`src/rtl/mem_port_arbiter_if.sv`:
```
// Bundles the fetch port, the data port and the memory port of mem_port_arbiter.
//   slave  : the arbiter's view. It takes the requests and m_rdata, and it drives the
//            acks, stalls, rdata and the m_* strobes.
//   master : the environment's view. This is the fetch/memory stages plus the memory.
interface mem_port_arbiter_if;
  // Fetch port
  logic        if_req;
  logic [31:0] if_addr;
  logic        if_flush;
  logic [31:0] if_rdata;
  logic        if_ack;
  logic        if_stall;
  // Data port
  logic        d_req;
  logic        d_we;
  logic [31:0] d_addr;
  logic [31:0] d_wdata;
  logic [3:0]  d_wstrb;
  logic [31:0] d_rdata;
  logic        d_ack;
  logic        d_stall;
  // Memory port
  logic        m_en;
  logic        m_we;
  logic [31:0] m_addr;
  logic [31:0] m_wdata;
  logic [3:0]  m_wstrb;
  logic [31:0] m_rdata;

  modport slave (
    input  if_req, if_addr, if_flush, d_req, d_we, d_addr, d_wdata, d_wstrb, m_rdata,
    output if_rdata, if_ack, if_stall, d_rdata, d_ack, d_stall,
    output m_en, m_we, m_addr, m_wdata, m_wstrb
  );

  modport master (
    output if_req, if_addr, if_flush, d_req, d_we, d_addr, d_wdata, d_wstrb, m_rdata,
    input  if_rdata, if_ack, if_stall, d_rdata, d_ack, d_stall,
    input  m_en, m_we, m_addr, m_wdata, m_wstrb
  );
endinterface

```
`src/rtl/mem_port_arbiter.sv`:
```
// Shares one single-ported synchronous memory between the fetch port and the data port.
// Each access runs through the sequence IDLE -> ISSUE -> (WAIT) -> RESP.
// Data has priority. The fetch port wins once STARVE_MAX data grants have been made in a
// row while it was waiting.
//   clk, reset : clock (rising edge) and asynchronous active-high reset
//   bus        : mem_port_arbiter_if.slave. It carries the fetch port (if_*), the data
//                port (d_*) and the memory port (m_*).
module mem_port_arbiter #(
  parameter int unsigned LAT        = 2,  // issue cycle to valid m_rdata, >= 1
  parameter int unsigned STARVE_MAX = 4   // data grants in a row while fetch waits
) (
  input logic               clk,
  input logic               reset,
  mem_port_arbiter_if.slave bus
);
  localparam int unsigned WaitW   = (LAT > 1) ? $clog2(LAT) : 1;
  localparam int unsigned StarveW = (STARVE_MAX > 0) ? $clog2(STARVE_MAX + 1) : 1;

  typedef enum logic [1:0] {StIdle, StIssue, StWait, StResp} state_e;

  state_e state_q, state_d;

  logic               port_q;     // 1 = data port owns the transaction
  logic               we_q;
  logic [31:0]        addr_q;
  logic [31:0]        wdata_q;
  logic [3:0]         wstrb_q;
  logic [WaitW-1:0]   wait_q;
  logic [StarveW-1:0] starve_q;
  logic               kill_q;     // flushed fetch: the access finishes, the ack does not
  logic [31:0]        if_rdata_q;
  logic [31:0]        d_rdata_q;

  logic grant_valid;
  logic grant_data;
  logic starve_hit;

  assign starve_hit  = (starve_q == StarveW'(STARVE_MAX));
  assign grant_valid = (state_q == StIdle) && (bus.if_req || bus.d_req);
  assign grant_data  = bus.d_req && !(bus.if_req && starve_hit);

  // State register
  always_ff @(posedge clk or posedge reset) begin
    if (reset) begin
      state_q <= StIdle;
    end else begin
      state_q <= state_d;
    end
  end

  // Next-state logic
  always_comb begin
    state_d = state_q;
    unique case (state_q)
      StIdle:  if (bus.if_req || bus.d_req) state_d = StIssue;
      StIssue: state_d = we_q ? StResp : StWait;
      StWait:  if (wait_q == '0) state_d = StResp;
      StResp:  state_d = StIdle;
      default: state_d = StIdle;
    endcase
  end

  // Outputs
  always_comb begin
    bus.m_en     = (state_q == StIssue);
    bus.m_we     = (state_q == StIssue) && we_q;
    bus.m_wstrb  = ((state_q == StIssue) && we_q) ? wstrb_q : 4'h0;
    bus.m_addr   = addr_q;
    bus.m_wdata  = wdata_q;
    // A flush in the RESP cycle itself also suppresses the ack.
    bus.if_ack   = (state_q == StResp) && !port_q && !kill_q && !bus.if_flush;
    bus.d_ack    = (state_q == StResp) && port_q;
    bus.if_rdata = if_rdata_q;
    bus.d_rdata  = d_rdata_q;
    bus.if_stall = bus.if_req && !bus.if_ack;
    bus.d_stall  = bus.d_req && !bus.d_ack;
  end

  // Grant latch, starvation counter, wait counter, kill flag, response registers
  always_ff @(posedge clk or posedge reset) begin
    if (reset) begin
      port_q     <= 1'b0;
      we_q       <= 1'b0;
      addr_q     <= '0;
      wdata_q    <= '0;
      wstrb_q    <= '0;
      wait_q     <= '0;
      starve_q   <= '0;
      kill_q     <= 1'b0;
      if_rdata_q <= '0;
      d_rdata_q  <= '0;
    end else begin
      if (grant_valid) begin
        port_q <= grant_data;
        if (grant_data) begin
          we_q    <= bus.d_we;
          addr_q  <= bus.d_addr;
          wdata_q <= bus.d_wdata;
          wstrb_q <= bus.d_wstrb;
          if (!bus.if_req) begin
            starve_q <= '0;
          end else if (!starve_hit) begin
            starve_q <= starve_q + 1'b1;
          end
        end else begin
          we_q     <= 1'b0;
          addr_q   <= bus.if_addr;
          starve_q <= '0;
        end
      end

      if (state_q == StIssue && !we_q) begin
        wait_q <= WaitW'(LAT - 1);
      end else if (state_q == StWait && wait_q != '0) begin
        wait_q <= wait_q - 1'b1;
      end

      if (state_q == StWait && wait_q == '0) begin
        if (port_q) d_rdata_q  <= bus.m_rdata;
        else        if_rdata_q <= bus.m_rdata;
      end

      if (state_q == StIdle || state_q == StResp) begin
        kill_q <= 1'b0;
      end else if (!port_q && bus.if_flush) begin
        kill_q <= 1'b1;
      end
    end
  end
endmodule

```
`src/flat_wrapper.sv`:
```
// flat-port wrapper written by rule: the top's interface ports become plain ports
module mem_port_arbiter_flat 
#(
  parameter int unsigned LAT        = 2,                                       
  parameter int unsigned STARVE_MAX = 4                                            
)
  (clk, reset, bus_if_req, bus_if_addr, bus_if_flush, bus_d_req, bus_d_we, bus_d_addr, bus_d_wdata, bus_d_wstrb, bus_m_rdata, bus_if_rdata, bus_if_ack, bus_if_stall, bus_d_rdata, bus_d_ack, bus_d_stall, bus_m_en, bus_m_we, bus_m_addr, bus_m_wdata, bus_m_wstrb);
  mem_port_arbiter_if bus_i ();
  input logic clk;
  input logic reset;
  input wire logic [$bits(bus_i.if_req)-1:0] bus_if_req;
  input wire logic [$bits(bus_i.if_addr)-1:0] bus_if_addr;
  input wire logic [$bits(bus_i.if_flush)-1:0] bus_if_flush;
  input wire logic [$bits(bus_i.d_req)-1:0] bus_d_req;
  input wire logic [$bits(bus_i.d_we)-1:0] bus_d_we;
  input wire logic [$bits(bus_i.d_addr)-1:0] bus_d_addr;
  input wire logic [$bits(bus_i.d_wdata)-1:0] bus_d_wdata;
  input wire logic [$bits(bus_i.d_wstrb)-1:0] bus_d_wstrb;
  input wire logic [$bits(bus_i.m_rdata)-1:0] bus_m_rdata;
  output wire logic [$bits(bus_i.if_rdata)-1:0] bus_if_rdata;
  output wire logic [$bits(bus_i.if_ack)-1:0] bus_if_ack;
  output wire logic [$bits(bus_i.if_stall)-1:0] bus_if_stall;
  output wire logic [$bits(bus_i.d_rdata)-1:0] bus_d_rdata;
  output wire logic [$bits(bus_i.d_ack)-1:0] bus_d_ack;
  output wire logic [$bits(bus_i.d_stall)-1:0] bus_d_stall;
  output wire logic [$bits(bus_i.m_en)-1:0] bus_m_en;
  output wire logic [$bits(bus_i.m_we)-1:0] bus_m_we;
  output wire logic [$bits(bus_i.m_addr)-1:0] bus_m_addr;
  output wire logic [$bits(bus_i.m_wdata)-1:0] bus_m_wdata;
  output wire logic [$bits(bus_i.m_wstrb)-1:0] bus_m_wstrb;
  assign bus_i.if_req = bus_if_req;
  assign bus_i.if_addr = bus_if_addr;
  assign bus_i.if_flush = bus_if_flush;
  assign bus_i.d_req = bus_d_req;
  assign bus_i.d_we = bus_d_we;
  assign bus_i.d_addr = bus_d_addr;
  assign bus_i.d_wdata = bus_d_wdata;
  assign bus_i.d_wstrb = bus_d_wstrb;
  assign bus_i.m_rdata = bus_m_rdata;
  assign bus_if_rdata = bus_i.if_rdata;
  assign bus_if_ack = bus_i.if_ack;
  assign bus_if_stall = bus_i.if_stall;
  assign bus_d_rdata = bus_i.d_rdata;
  assign bus_d_ack = bus_i.d_ack;
  assign bus_d_stall = bus_i.d_stall;
  assign bus_m_en = bus_i.m_en;
  assign bus_m_we = bus_i.m_we;
  assign bus_m_addr = bus_i.m_addr;
  assign bus_m_wdata = bus_i.m_wdata;
  assign bus_m_wstrb = bus_i.m_wstrb;
  mem_port_arbiter #(.LAT(LAT), .STARVE_MAX(STARVE_MAX)) u_core (.clk(clk), .reset(reset), .bus(bus_i));
endmodule
```
`config.mk`:
```
export PLATFORM = asap7
export DESIGN_NAME = mem_port_arbiter_flat
export DESIGN_NICKNAME = d
export VERILOG_FILES = /design/src/rtl/mem_port_arbiter_if.sv /design/src/rtl/mem_port_arbiter.sv /design/src/flat_wrapper.sv
export SDC_FILE = /design/constraint.sdc
export NUM_CORES = 1
export LEC_CHECK = 0
export BUFFER_PORTS_ARGS = -buffer_cell BUFx3_ASAP7_75t_R
export CORE_UTILIZATION = 46
export CORNER = TC
export DETAILED_ROUTE_END_ITERATION = 7
export PLACE_DENSITY = 0.81
export SYNTH_ARGS = -nofsm -noshare
export SYNTH_HDL_FRONTEND = slang
export SYNTH_SLANG_ARGS = --single-unit
export TNS_END_PERCENT = 30
```
`constraint.sdc`:
```
# times in ps, capacitances in fF
create_clock -name clk -period 450 [get_ports clk]
set_input_delay 90 -clock clk [delete_from_list [all_inputs] [get_ports clk]]
set_output_delay 90 -clock clk [all_outputs]
set_load 2 [all_outputs]
```
# ---- After elaboration in Yosys (flattened, before gate mapping)
# Cells that the tools add are included.
dict set report word_totals {
  reg_bits 141
  inputBits 138
  word_cells 67
}
dict set report classes {
  n_addsub 2
  n_eq_ne 7
  n_mux 14
  bitwise_logic 2
  reduce_logical 31
}
# cell n
set ops {}
lappend ops {{32-bit two-way mux} 1}
lappend ops {{1-bit logical AND} 14}
lappend ops {{2-bit AND reduction} 5}
lappend ops {{3-bit two-way mux} 3}
lappend ops {{2-bit case mux with 4 select lines} 1}
lappend ops {{1-bit zero test} 7}
lappend ops {{1-bit two-way mux} 6}
lappend ops {{2-bit == test, second input constant} 2}
lappend ops {{2-bit two-way mux} 2}
lappend ops {{4-bit two-way mux} 1}
lappend ops {{2-bit inequality test, second input constant} 2}
lappend ops {{2-bit nonzero test} 2}
lappend ops {{3-bit by 1-bit adder with 3-bit output, second input constant} 1}
lappend ops {{3-bit == test, second input constant} 1}
lappend ops {{3-bit inequality test, second input constant} 1}
lappend ops {{2-bit by 1-bit == test with 1-bit output, second input constant} 1}
lappend ops {{2-bit zero test} 1}
lappend ops {{1-bit logical OR} 2}
lappend ops {{1-bit NOT} 2}
lappend ops {{1-bit subtractor, second input constant} 1}

# ---- Longest topological paths before layout
# Gate-level depths: netlist of the first run.
dict set report depth {
  depth_word 6
  ltp_mapped 7
}

# ---- Worst setup path after synthesis of the first run
# OpenSTA, ideal clock, no wires.
dict set report synth_timing {
  path_kind {register to output}
  from {register u_core.state_q[1]}
  to {output bus_if_stall}
  t_arrival_ps 183.6
  required_ps 360.0
  slack_ps 176.4
  stages_incl_launch_ff 5
  n_path_buf 1
  path_cell_list {DFFASRHQNx1 BUFx2 INVx1 AND5x1 NOR2x1}
}
dict set report synth_between {
  elab_chain_cells 6
}
# element line_no
set synth_rtl {}
lappend synth_rtl {{start, declared} mem_port_arbiter.sv:21} ;# state_e state_q, state_d;
lappend synth_rtl {{start signal, assigned} mem_port_arbiter.sv:45} ;# state_q <= StIdle;
lappend synth_rtl {{start signal, assigned} mem_port_arbiter.sv:47} ;# state_q <= state_d;
lappend synth_rtl {{2-bit == test} mem_port_arbiter.sv:71} ;# bus.if_ack = (state_q == StResp) && !port_q && !kill_q && !bus.if_flush;
lappend synth_rtl {{1-bit logical AND (3 in series)} mem_port_arbiter.sv:71}
lappend synth_rtl {{net bus_if_ack} flat_wrapper.sv:21} ;# output wire logic [$bits(bus_i.if_ack)-1:0] bus_if_ack;
lappend synth_rtl {{1-bit zero test} mem_port_arbiter.sv:75} ;# bus.if_stall = bus.if_req && !bus.if_ack;
lappend synth_rtl {{1-bit logical AND} mem_port_arbiter.sv:75}
lappend synth_rtl {{end, declared} flat_wrapper.sv:22} ;# output wire logic [$bits(bus_i.if_stall)-1:0] bus_if_stall;
# The timed path passes the listed nets, and every way through them passes these cells.

# ---- Worst setup path after layout of the first run
dict set report layout_timing {
  from {register u_core.state_q[1]}
  to {output bus_m_we}
}
dict set report layout_between {
  elab_chain_cells 2
}
# element line_no
set layout_rtl {}
lappend layout_rtl {{2-bit by 1-bit == test with 1-bit output} mem_port_arbiter.sv:66} ;# bus.m_we = (state_q == StIssue) && we_q;
lappend layout_rtl {{1-bit logical AND} mem_port_arbiter.sv:66}
lappend layout_rtl {{end, declared} flat_wrapper.sv:27} ;# output wire logic [$bits(bus_i.m_we)-1:0] bus_m_we;
# Every way passes these cells.

==> flow_summary.rst, run 1 <==
.. list-table::
   :header-rows: 1

   * - Metric
     - Value
   * - DRT antenna net count
     - 0
   * - Top_reg_cell synth
     - DFFASRHQNx1_ASAP7_75t_R
   * - Count leader, synth
     - INVx1_ASAP7_75t_R
   * - Setup slack of the critical path after layout
     - between 60 and 70 ps
   * - Count of hold buffers inserted by post-cts repair
     - 0
   * - Buffers and inverters on the worst path
     - 3
   * - Clock tree from TritonCTS
     - built
   * - Root buffer cell
     - BUFx4_ASAP7_75t_R
   * - Final-report setup violation count
     - 0
   * - Number of DRC markers after the initial detailed-route iteration
     - 193
   * - CTS Buf Count
     - 17
   * - Die Y-Extent
     - 16.4 µm
   * - Critical path class
     - reg -> out
   * - Total congestion overflow after global routing
     - 0
   * - Io pins
     - between 200 and 300
   * - Post-synthesis instance total
     - 665
   * - Area contributors post-synth
     - DFFASRHQNx1_ASAP7_75t_R 56%, OA21x2_ASAP7_75t_R 11%, OR3x1_ASAP7_75t_R 9.3%
   * - RSZ-0062 raised after global routing
     - false
   * - Top delay family on crit path
     - flip-flops
   * - Clk Latency, worst-skew pair
     - approximately 84 ps
   * - Crit end category
     - output port
   * - Synth unique cells
     - 25
   * - Initial core utilization
     - 46.6%
   * - Kind of launch point of the worst setup path
     - flop
   * - Core box area
     - 206 µm²
   * - Slew Viols, Final
     - 0
   * - Final Wtd Congestion
     - between 0.5 and 0.6
   * - Ratio of final minimum period to clock period
     - 86.7%
   * - Cell type with the highest aggregate area in the netlist
     - DFFASRHQNx1_ASAP7_75t_R
   * - Full die area
     - 270 µm²
   * - Peak clock frequency supported by timing
     - approximately 2.6 GHz
   * - Synthesized area per cell
     - ~0.14 µm²
   * - Max-cap check violation count
     - 0
   * - Detail-routed via count per cell
     - 6.29
   * - Post-CTS setup repair buffer count
     - 0
   * - Area share of the largest cell type after synthesis
     - 55.8%
   * - Wire length reported by the detailed router
     - 2200 µm
   * - Max clock buf depth
     - 2
   * - Outcome
     - finished, final reports clean
   * - Largest driver fanout on the critical path
     - 12
   * - Count of antenna diodes in the layout
     - 0
   * - Via count
     - about 7.4k
   * - P per Cell Area
     - 16,500 nW/µm²
   * - Cell area after placement
     - between 100 and 150 µm²
   * - 1st-pass router iterations
     - 3
   * - Die boundary width
     - around 16 µm
   * - Wire length of the first global-routing pass
     - ~3400 µm
   * - Sum of net half-perimeters after detailed placement
     - 1610 µm
   * - Remaining DRCs
     - 0
   * - Post-route standard cell area excluding fillers
     - 132 µm²
   * - WP data arrival
     - between 200 and 300 ps
   * - Data required time of the worst path
     - 360 ps
   * - Minimum clock period
     - 390 ps
   * - Lkg Pwr
     - slightly below 0.1 µW
   * - Post-Syn Area
     - around 96 µm²
   * - Maximum number of pins on one net before global-route repair
     - 69
   * - Sequential fraction of the synthesis area
     - between 50% and 60%
   * - Cells along the critical path
     - INVx1 > OR3x1 > INVx1 > BUFx3
   * - Critical path's most frequent cell
     - INVx1_ASAP7_75t_R
   * - Flip-flop and latch count after synthesis
     - 141
   * - Hold WS
     - between 20 and 30 ps
   * - Clock-pin slew of the registers on the worst-case setup and hold paths
     - around 15 ps
   * - Yosys warns
     - 1
   * - Post-Place Setup Slack
     - roughly 120 ps
   * - Fraction of registers with async set or reset after synthesis
     - between 90% and 100%
   * - Worst slew pin tran
     - around 170 ps
   * - H-tree depth
     - 4
   * - Post-synthesis to final-layout area growth
     - 37.6%
   * - Fraction of the core area covered by cells at the end of the flow
     - between 60% and 70%
   * - Most common library cells after synthesis
     - 146 x INVx1_ASAP7_75t_R, 141 x DFFASRHQNx1_ASAP7_75t_R, 102 x OR3x1_ASAP7_75t_R, 101 x OA21x2_ASAP7_75t_R, 66 x NAND2x1_ASAP7_75t_R
   * - Crit path largest cell delay
     - 92 ps
   * - Final net count
     - 1,201
   * - Share of post-route cells with drive strength above 1
     - between 40 and 50%
   * - Resized Gates After CTS
     - 0
   * - Wire length per cell after detailed routing
     - about 1.9 µm
   * - Number of standard-cell rows in the floorplan
     - 53
   * - Class of the tightest hold or removal check
     - in -> async
   * - Total of buffers placed on input and output ports
     - approximately 280
   * - Worst IR Drop VDD
     - 0.00423 V
   * - Overall track demand over capacity in global routing
     - 9.84%
   * - Cell with the largest stage delay on the worst path
     - DFFASRHQNx1_ASAP7_75t_R
   * - Final setup skew
     - 6.17 ps
   * - Final hold viol count
     - 0
   * - Number of sinks driven by the clock tree
     - 141
   * - Slew HR
     - approximately half
   * - Final TNS setup
     - 0 ps
   * - Via count of the first global-routing pass
     - 6,898
-- worst reg2reg max path, stage delays in order (launching register included) --
cell                     delay (ps)
DFFASRHQNx1_ASAP7_75t_R          92
NAND2x1_ASAP7_75t_R              30
BUFx3_ASAP7_75t_R                51
NOR2x1_ASAP7_75t_R               75
BUFx6f_ASAP7_75t_R               52
OA21x2_ASAP7_75t_R               35
-- power by group --
part	switching [µW]	leakage, µW	internal, µW	total (µW)
logic	480	0.0623	556	1040
clock network	147	0.00755	218	364
registers	105	0.0263	662	768
total	732	0.0962	1440	2170
-- metrics by stage --
stage	std cells	power [µW]
final	1181	2170
after global routing	1181	2240
after CTS	1181	2180
after detailed placement	1150	1810
after global placement	1150	1800
after floorplan	805	1480
-- metal layers --
metal  vias to the layer above  wire, µm  track usage, %
M2                        3964       762            22.0
M7                           -         0               0
M4                         166       321            5.55
M3                         532       942            17.2
M1                        2770         -               -
M5                           0       173            4.57
M6                           0         0               0
-- area by class of cell --
type | count | area (µm²)
sequential | 141 | 53.5
clock inverter | 7 | 0.612
clock buffer | 24 | 4.65
timing repair buffer | 283 | 25.1
tie | 141 | 6.17
inverter | 146 | 6.43
fill | 1086 | 73.7
multi-input combinational | 333 | 32.3
tap | 106 | 3.09
-- path summary, 6_finish.rpt --
path | slack (ps) | endpoint | start | cells past startpoint
min in group clk | 28 | u_core.we_q | bus_d_we | 2
min | 25 | u_core.bus.m_addr[19] | reset | 2
max | 60 | bus_m_we | u_core.state_q[1] | 4
min reg2reg | 70 | u_core.bus.d_rdata[13] | u_core.bus.d_rdata[13] | 2
max in group asynchronous | 271 | u_core.bus.m_wdata[26] | reset | 3
max reg2reg | 107 | u_core.bus.m_wdata[21] | u_core.state_q[1] | 5
-- layout by cell type (no fill, tap or decap), types with 4 or more instances in the layout --
| cell | synthesis | routed |
|---|---|---|
| OA21x2_ASAP7_75t_R | 101 | 101 |
| BUFx8_ASAP7_75t_R | 0 | 5 |
| BUFx6f_ASAP7_75t_R | 3 | 4 |
| DFFASRHQNx1_ASAP7_75t_R | 141 | 141 |
| NAND2x1_ASAP7_75t_R | 66 | 66 |
| AO21x1_ASAP7_75t_R | 5 | 5 |
| BUFx10_ASAP7_75t_R | 0 | 19 |
| TIEHIx1_ASAP7_75t_R | 1 | 141 |
| BUFx3_ASAP7_75t_R | 6 | 278 |
| NOR2x1_ASAP7_75t_R | 7 | 7 |
| AND2x2_ASAP7_75t_R | 4 | 4 |
| OA211x2_ASAP7_75t_R | 33 | 33 |
| INVx1_ASAP7_75t_R | 146 | 145 |
| OR3x1_ASAP7_75t_R | 102 | 102 |
-- state kept, by name, indices dropped and copies added, names as in the netlist --
signal / cells
u_core.starve_q: 3
u_core.bus.if_rdata: 32
u_core.kill_q: 1
u_core.we_q: 1
u_core.port_q: 1
u_core.state_q: 2
u_core.bus.m_addr: 32
u_core.bus.d_rdata: 32
u_core.wstrb_q: 4
u_core.bus.m_wdata: 32
u_core.wait_q: 1
-- cells by family after synthesis --
logic type	synth area share, %
XOR/XNOR	0.335
flip-flops	55.8
AND/OR/NAND/NOR	16.8
buffers and inverters	10.5
AO/OA/AOI/OAI	16.6
other	0.0456
Note: power is estimated with default switching activity, not from simulation.
==> inputs of run 2 (changes only) <==
- CORE_UTILIZATION: 46 -> 51
- PLACE_DENSITY: 0.81 -> 0.85
- clock period: 450 -> 410 ps (I/O delays scaled with it)
==> run 2 against run 1 <==
First-iteration DRC count is 4.7% lower; clock skew fell by 1.3 ps; setup slack worse by 32 ps; largest power group unchanged.
==> flow_summary.rst, run 2 (synthesis results as in run 1) <==
.. list-table::
   :header-rows: 1

   * - Metric
     - Value
   * - Ratio of final minimum period to clock period
     - approximately 93%
   * - Clock-pin slew of the registers on the worst-case setup and hold paths
     - 15 ps (about the same)
   * - Max-cap check violation count
     - 0 (unchanged)
   * - Via count of the first global-routing pass
     - 6,962 (+0.93%)
   * - Root buffer cell
     - BUFx4_ASAP7_75t_R
   * - Wire length per cell after detailed routing
     - 1.87 µm (+0.56%)
   * - CTS Buf Count
     - 17 (unchanged)
   * - Outcome
     - finished, final reports clean
   * - Die Y-Extent
     - 15.7 µm (-4.4%)
   * - Resized Gates After CTS
     - 0 (unchanged)
   * - Critical path class
     - reg -> out
   * - Worst slew pin tran
     - 189 ps (+23.5 ps)
   * - Buffers and inverters on the worst path
     - 3 (unchanged)
   * - Die boundary width
     - 15.7 µm (-4.4%)
   * - Final hold viol count
     - 0 (unchanged)
   * - Max clock buf depth
     - 2 (unchanged)
   * - Final TNS setup
     - 0 ps (unchanged)
   * - WP data arrival
     - 300 ps (about the same)
   * - Cells along the critical path
     - INVx1 > OR3x1 > INVx1 > BUFx3
   * - Overall track demand over capacity in global routing
     - 10.9% (+1.1 points)
   * - Slew Viols, Final
     - 0 (unchanged)
   * - Wire length reported by the detailed router
     - 2200 µm (+0.14%)
   * - Minimum clock period
     - 382 ps
   * - Clock tree from TritonCTS
     - built
   * - Critical path's most frequent cell
     - INVx1_ASAP7_75t_R
   * - 1st-pass router iterations
     - 4 (+1)
   * - Initial core utilization
     - 52.0% (+5.3 points)
   * - H-tree depth
     - 4 (unchanged)
   * - Core box area
     - 184 µm² (-10%)
   * - Sum of net half-perimeters after detailed placement
     - 1620 µm (+0.34%)
   * - Final net count
     - 1,201 (unchanged)
   * - Worst IR Drop VDD
     - 0.00514 V (+22%)
   * - Largest driver fanout on the critical path
     - 12 (unchanged)
   * - Kind of launch point of the worst setup path
     - flop
   * - Via count
     - 7,451 (+0.26%)
   * - Final-report setup violation count
     - 0 (unchanged)
   * - Post-Place Setup Slack
     - 74.5 ps (-41.1 ps)
   * - Io pins
     - 276 (unchanged)
   * - Setup slack of the critical path after layout
     - 28.2 ps (-31.8 ps)
   * - Crit end category
     - output port
   * - Final setup skew
     - 4.89 ps (-1.29 ps)
   * - Total of buffers placed on input and output ports
     - 275 (unchanged)
   * - Detail-routed via count per cell
     - 6.34 (+0.68%)
   * - Crit path largest cell delay
     - 92 ps (about the same)
   * - Lkg Pwr
     - 0.0962 µW (about the same)
   * - Data required time of the worst path
     - 328 ps (-32 ps)
   * - DRT antenna net count
     - 0 (unchanged)
   * - Peak clock frequency supported by timing
     - approximately 2.6 GHz
   * - P per Cell Area
     - 18,100 nW/µm² (+9.9%)
   * - Slew HR
     - 41.0% (-7.4 points)
   * - Class of the tightest hold or removal check
     - in -> reg
   * - Leading cell type in the layout, fill and taps excluded
     - BUFx3_ASAP7_75t_R
   * - Total congestion overflow after global routing
     - 0 (unchanged)
   * - Count of hold buffers inserted by post-cts repair
     - 0 (unchanged)
   * - Post-synthesis to final-layout area growth
     - 37.4%
   * - RSZ-0062 raised after global routing
     - false
   * - Maximum number of pins on one net before global-route repair
     - 71 (+2.9%)
   * - Full die area
     - 247 µm² (-8.6%)
   * - Final Wtd Congestion
     - 0.564 (-1.2%)
   * - Number of DRC markers after the initial detailed-route iteration
     - 184 (-4.7%)
   * - Clk Latency, worst-skew pair
     - 83 ps (about the same)
   * - Cell with the largest stage delay on the worst path
     - DFFASRHQNx1_ASAP7_75t_R
   * - Post-CTS setup repair buffer count
     - 0 (unchanged)
   * - Remaining DRCs
     - 0 (unchanged)
   * - Share of post-route cells with drive strength above 1
     - 42.7% (+0.053 points)
   * - Wire length of the first global-routing pass
     - 3460 µm (+1.6%)
   * - Count of antenna diodes in the layout
     - 0 (unchanged)
   * - Top delay family on crit path
     - flip-flops
   * - Number of standard-cell rows in the floorplan
     - 50 (-5.7%)
   * - Number of sinks driven by the clock tree
     - 141 (unchanged)
   * - Commonest cells after routing, fill and taps aside
     - 278 x BUFx3_ASAP7_75t_R, 145 x INVx1_ASAP7_75t_R, 141 x DFFASRHQNx1_ASAP7_75t_R, 141 x TIEHIx1_ASAP7_75t_R, 102 x OR3x1_ASAP7_75t_R
## run 2: cell count changes in the layout (fill, tap and decap cells not counted)
cell / change
BUFx2_ASAP7_75t_R: +2
BUFx10_ASAP7_75t_R: +1
BUFx6f_ASAP7_75t_R: -1
BUFx8_ASAP7_75t_R: -1
## run 2: report_power, final
| part | switching [µW] | internal, µW |
|---|---|---|
| clock | 160 | 236 |
| combinational | 530 | 612 |
| sequential | 115 | 727 |
## run 2: final timing paths
| kind | start | endpoint | slack [ps] | cells after the start |
|---|---|---|---|---|
| max reg2reg | u_core.state_q[1] | u_core.wstrb_q[3] | 69 | 5 |
| max | u_core.state_q[1] | bus_m_we | 28 | 4 |
| min reg2reg | u_core.bus.if_rdata[11] | u_core.bus.if_rdata[11] | 70 | 2 |
| min in group asynchronous | reset | u_core.bus.d_rdata[9] | 26 | 2 |
| max in group asynchronous | reset | u_core.bus.m_wdata[19] | 252 | 3 |
| min | bus_d_we | u_core.we_q | 20 | 2 |
## run 2: area by class of cell
type / count / area [µm²]
fillers: 936 / 52.8
tie cells: 141 / 6.17
multi-input cells: 333 / 32.3
flip-flops and latches: 141 / 53.5
clock buffers: 25 / 4.62
inverters: 146 / 6.43
repair buffers: 283 / 25.2
well taps: 100 / 2.92
clock inverters: 7 / 0.612
## run 2: per-layer routing
metal | global-route usage (%) | up-vias | wire [µm]
M6 | 0 | 0 | 0
M5 | 4.98 | 0 | 165
M1 | - | 2771 | -
M4 | 7.09 | 173 | 366
M7 | 0 | - | 0
M2 | 23.2 | 3909 | 720
M3 | 19.3 | 598 | 950
## run 2: per-stage QoR
stage	instance area (µm²)	std cells	total power, µW	util (%)	hold WS (ps)
after CTS	132	1176	2390	71.4	18.1
after global routing	132	1176	2460	71.4	14.8
final	132	1176	2380	71.4	20.5
after global placement	126	1144	1980	68.5	70.1
after floorplan	102	805	1630	-	69.0
after detailed placement	126	1144	1990	68.5	70.2
## run 2: worst reg2reg max path: stages, from the launching register on
cell                     delay [ps]
DFFASRHQNx1_ASAP7_75t_R          93
NAND2x1_ASAP7_75t_R              30
BUFx3_ASAP7_75t_R                50
NOR2x1_ASAP7_75t_R               59
BUFx3_ASAP7_75t_R                56
OA21x2_ASAP7_75t_R               45
==> inputs of run 3 (changes only) <==
- clock period: 410 -> 364 ps (I/O delays scaled with it)
==> run 3 against run 2 <==
Clock skew rose by 0.88 ps; die area did not move; utilization is 0.21 points higher; sequential power grew 12%; first-iteration DRC count rose by 20%; register-to-register slack hardly changed; critical path depth rose by 1; setup slack lost 5.1 ps; global-route usage about the same; final area increased by 0.29%; largest cell class unchanged; flip-flop and latch count is the same; power grew 13%.
==> flow_summary.rst, run 3 (synthesis results as in run 1) <==
.. list-table::
   :header-rows: 1

   * - Metric
     - Value
   * - Worst-case reg-to-reg path depth
     - 5 (unchanged)
   * - Wl on M2
     - 729 µm (+1.3%)
   * - Routed length on M3
     - 983 µm (+3.5%)
   * - DRT antenna net count
     - 0 (unchanged)
   * - Number of DRC markers after the initial detailed-route iteration
     - 221 (+20%)
   * - WP data arrival
     - 268 ps (-32 ps)
   * - Startpoint of the worst register-to-register path
     - u_core.state_q[1]
   * - Min-Delay Endpoint
     - u_core.we_q
   * - Sequential standard cell area
     - 53.5 µm² (unchanged)
   * - Worst hold start
     - bus_d_we
   * - Wire length reported by the detailed router
     - 2230 µm (+1.3%)
   * - Share of post-route cells with drive strength above 1
     - 43.1% (+0.41 points)
   * - Wire length per cell after detailed routing
     - 1.89 µm (+0.80%)
   * - Power, Total
     - 2680 µW (+13%)
   * - 1st-pass router iterations
     - 4 (unchanged)
   * - Buffers and inverters on the worst path
     - 3 (unchanged)
   * - Register-to-Register Setup Slack
     - 70 ps (about the same)
   * - Overall track demand over capacity in global routing
     - 10.9% (about the same)
   * - Critical path's most frequent cell
     - BUFx3_ASAP7_75t_R
   * - Clk Latency, worst-skew pair
     - 84 ps (about the same)
   * - Final TNS setup
     - 0 ps (unchanged)
   * - Wire length of the first global-routing pass
     - 3480 µm (+0.55%)
   * - Total of fill cells in the finished design
     - 938 (+0.21%)
   * - Post-Place Setup Slack
     - 69.8 ps (-4.63 ps)
   * - Worst slew pin tran
     - 151 ps (-37.6 ps)
   * - Clock-pin slew of the registers on the worst-case setup and hold paths
     - 15 ps (about the same)
   * - Crit end category
     - output port
   * - Sum of net half-perimeters after detailed placement
     - 1650 µm (+2.2%)
   * - Data required time of the worst path
     - 291 ps (-37 ps)
   * - Initial core utilization
     - 52.0% (unchanged)
   * - Final hold viol count
     - 0 (unchanged)
   * - Class of the tightest hold or removal check
     - in -> reg
   * - Number of standard-cell rows in the floorplan
     - 50 (unchanged)
   * - Maximum number of pins on one net before global-route repair
     - 65 (-8.5%)
   * - Cells along the critical path
     - BUFx3 > INVx2 > AND5x1 > NOR2x1 > BUFx3
   * - Multi-input combinational cell area
     - 32.3 µm² (unchanged)
   * - P per Cell Area
     - 20,300 nW/µm² (+12%)
   * - Number of sinks driven by the clock tree
     - 141 (unchanged)
   * - Ratio of final minimum period to clock period
     - 93.6%
   * - Die Y-Extent
     - 15.7 µm (unchanged)
   * - Largest driver fanout on the critical path
     - 7 (-5)
   * - Endpoint of the most critical register-to-register path
     - u_core.bus.d_rdata[4]
   * - Lkg Pwr
     - 0.0966 µW (+0.48%)
   * - Core box area
     - 184 µm² (unchanged)
   * - Total of buffers placed on input and output ports
     - 275 (unchanged)
   * - Full die area
     - 247 µm² (unchanged)
   * - Max clock buf depth
     - 2 (unchanged)
   * - Total congestion overflow after global routing
     - 0 (unchanged)
   * - Post-synthesis to final-layout area growth
     - 37.8%
   * - Minimum clock period
     - approximately 340 ps
   * - Final net count
     - 1,209 (+0.67%)
   * - Length of routed M4 wiring
     - 355 µm (-3.0%)
   * - Worst IR Drop VDD
     - 0.00578 V (+12%)
   * - H-tree depth
     - 4 (unchanged)
   * - Final setup skew
     - 5.77 ps (+0.883 ps)
   * - Peak clock frequency supported by timing
     - 2.93 GHz
   * - RSZ-0062 raised after global routing
     - false
   * - Outcome
     - finished, final reports clean
   * - Remaining DRCs
     - 0 (unchanged)
   * - Slew HR
     - 52.7% (+12 points)
   * - Number of cells on the worst hold path
     - 2 (unchanged)
   * - Kind of launch point of the worst setup path
     - flop
   * - Detail-routed via count per cell
     - 6.46 (+1.9%)
   * - Top delay family on crit path
     - buffers and inverters
   * - Root buffer cell
     - BUFx4_ASAP7_75t_R
   * - Final-report setup violation count
     - 0 (unchanged)
   * - Crit path largest cell delay
     - 55 ps (-37 ps)
   * - Io pins
     - 276 (unchanged)
   * - Setup slack of the critical path after layout
     - 23.1 ps (-5.12 ps)
   * - Cell with the largest stage delay on the worst path
     - DFFASRHQNx1_ASAP7_75t_R
   * - CTS Buf Count
     - 17 (unchanged)
   * - Via count
     - 7,632 (+2.4%)
   * - Slew Viols, Final
     - 0 (unchanged)
   * - Clock tree from TritonCTS
     - built
   * - Via count of the first global-routing pass
     - 7,032 (+1.0%)
   * - Max-cap check violation count
     - 0 (unchanged)
   * - Count of antenna diodes in the layout
     - 0 (unchanged)
   * - Commonest cells after routing, fill and taps aside
     - 284 x BUFx3_ASAP7_75t_R, 144 x INVx1_ASAP7_75t_R, 141 x DFFASRHQNx1_ASAP7_75t_R, 141 x TIEHIx1_ASAP7_75t_R, 102 x OR3x1_ASAP7_75t_R
   * - Critical path class
     - reg -> out
   * - Die boundary width
     - 15.7 µm (unchanged)
   * - Final Wtd Congestion
     - 0.571 (+1.2%)
   * - Leading cell type in the layout, fill and taps excluded
     - BUFx3_ASAP7_75t_R
## run 3: cell count changes in the layout (fill, tap and decap cells not counted), sizes merged
cell and change:
BUF +5, INV +1
## run 3: worst max path at each step
stage | from | end | slack (ps) | depth (start not counted)
final | u_core.state_q[0] | bus_if_stall | 23 | 5
after global routing | u_core.state_q[0] | bus_if_stall | 13 | 5
after CTS | u_core.state_q[0] | bus_if_stall | 7 | 4
after detailed placement | u_core.state_q[1] | u_core.starve_q[2] | 70 | 5
after global placement | u_core.state_q[1] | u_core.starve_q[2] | 73 | 5
after floorplan | u_core.state_q[1] | bus_if_stall | 108 | 4
## run 3: where the power goes
group / switching, µW / internal (µW) / total (µW)
registers: 124 / 819 / 943
logic: 608 / 700 / 1310
clock network: 180 / 250 / 430
total: 912 / 1770 / 2680
## run 3: cell type report
cell class | instances | area share [%]
well taps | 100 | 2.21
repair buffers | 291 | 19.5
flip-flops and latches | 141 | 40.5
inverters | 146 | 4.88
multi-input cells | 333 | 24.5
clock inverters | 8 | 0.530
tie cells | 141 | 4.67
clock buffers | 22 | 3.24
## run 3: metrics by stage
step	hold WS, ps	instances	area (µm²)	util, %
6_report	8.00	1182	132	71.6
5_1_grt	2.56	1182	132	71.6
4_1_cts	1.82	1178	132	71.4
3_5_place_dp	70.1	1147	127	68.7
3_3_place_gp	69.9	1147	127	68.7
2_1_floorplan	69.0	805	102	-
## run 3: timing repair
item | 4_1_cts | 5_1_grt
pin swaps | 0 | 0
resized for setup | 1 | 0
endpoints found under the hold margin | 0 | 2
hold buffers | 0 | 1
endpoints found under the setup margin | 6 | 1
setup buffers | 1 | 3
## run 3: layer usage
metal / global-route usage, % / part of all wire (%) / vias up
M1: - / - / 2785
M2: 23.6 / 33 / 4036
M3: 19.4 / 44 / 645
M4: 6.77 / 16 / 166
M5: 4.62 / 7.3 / 0
M6: 0 / 0 / 0
M7: 0 / 0 / -
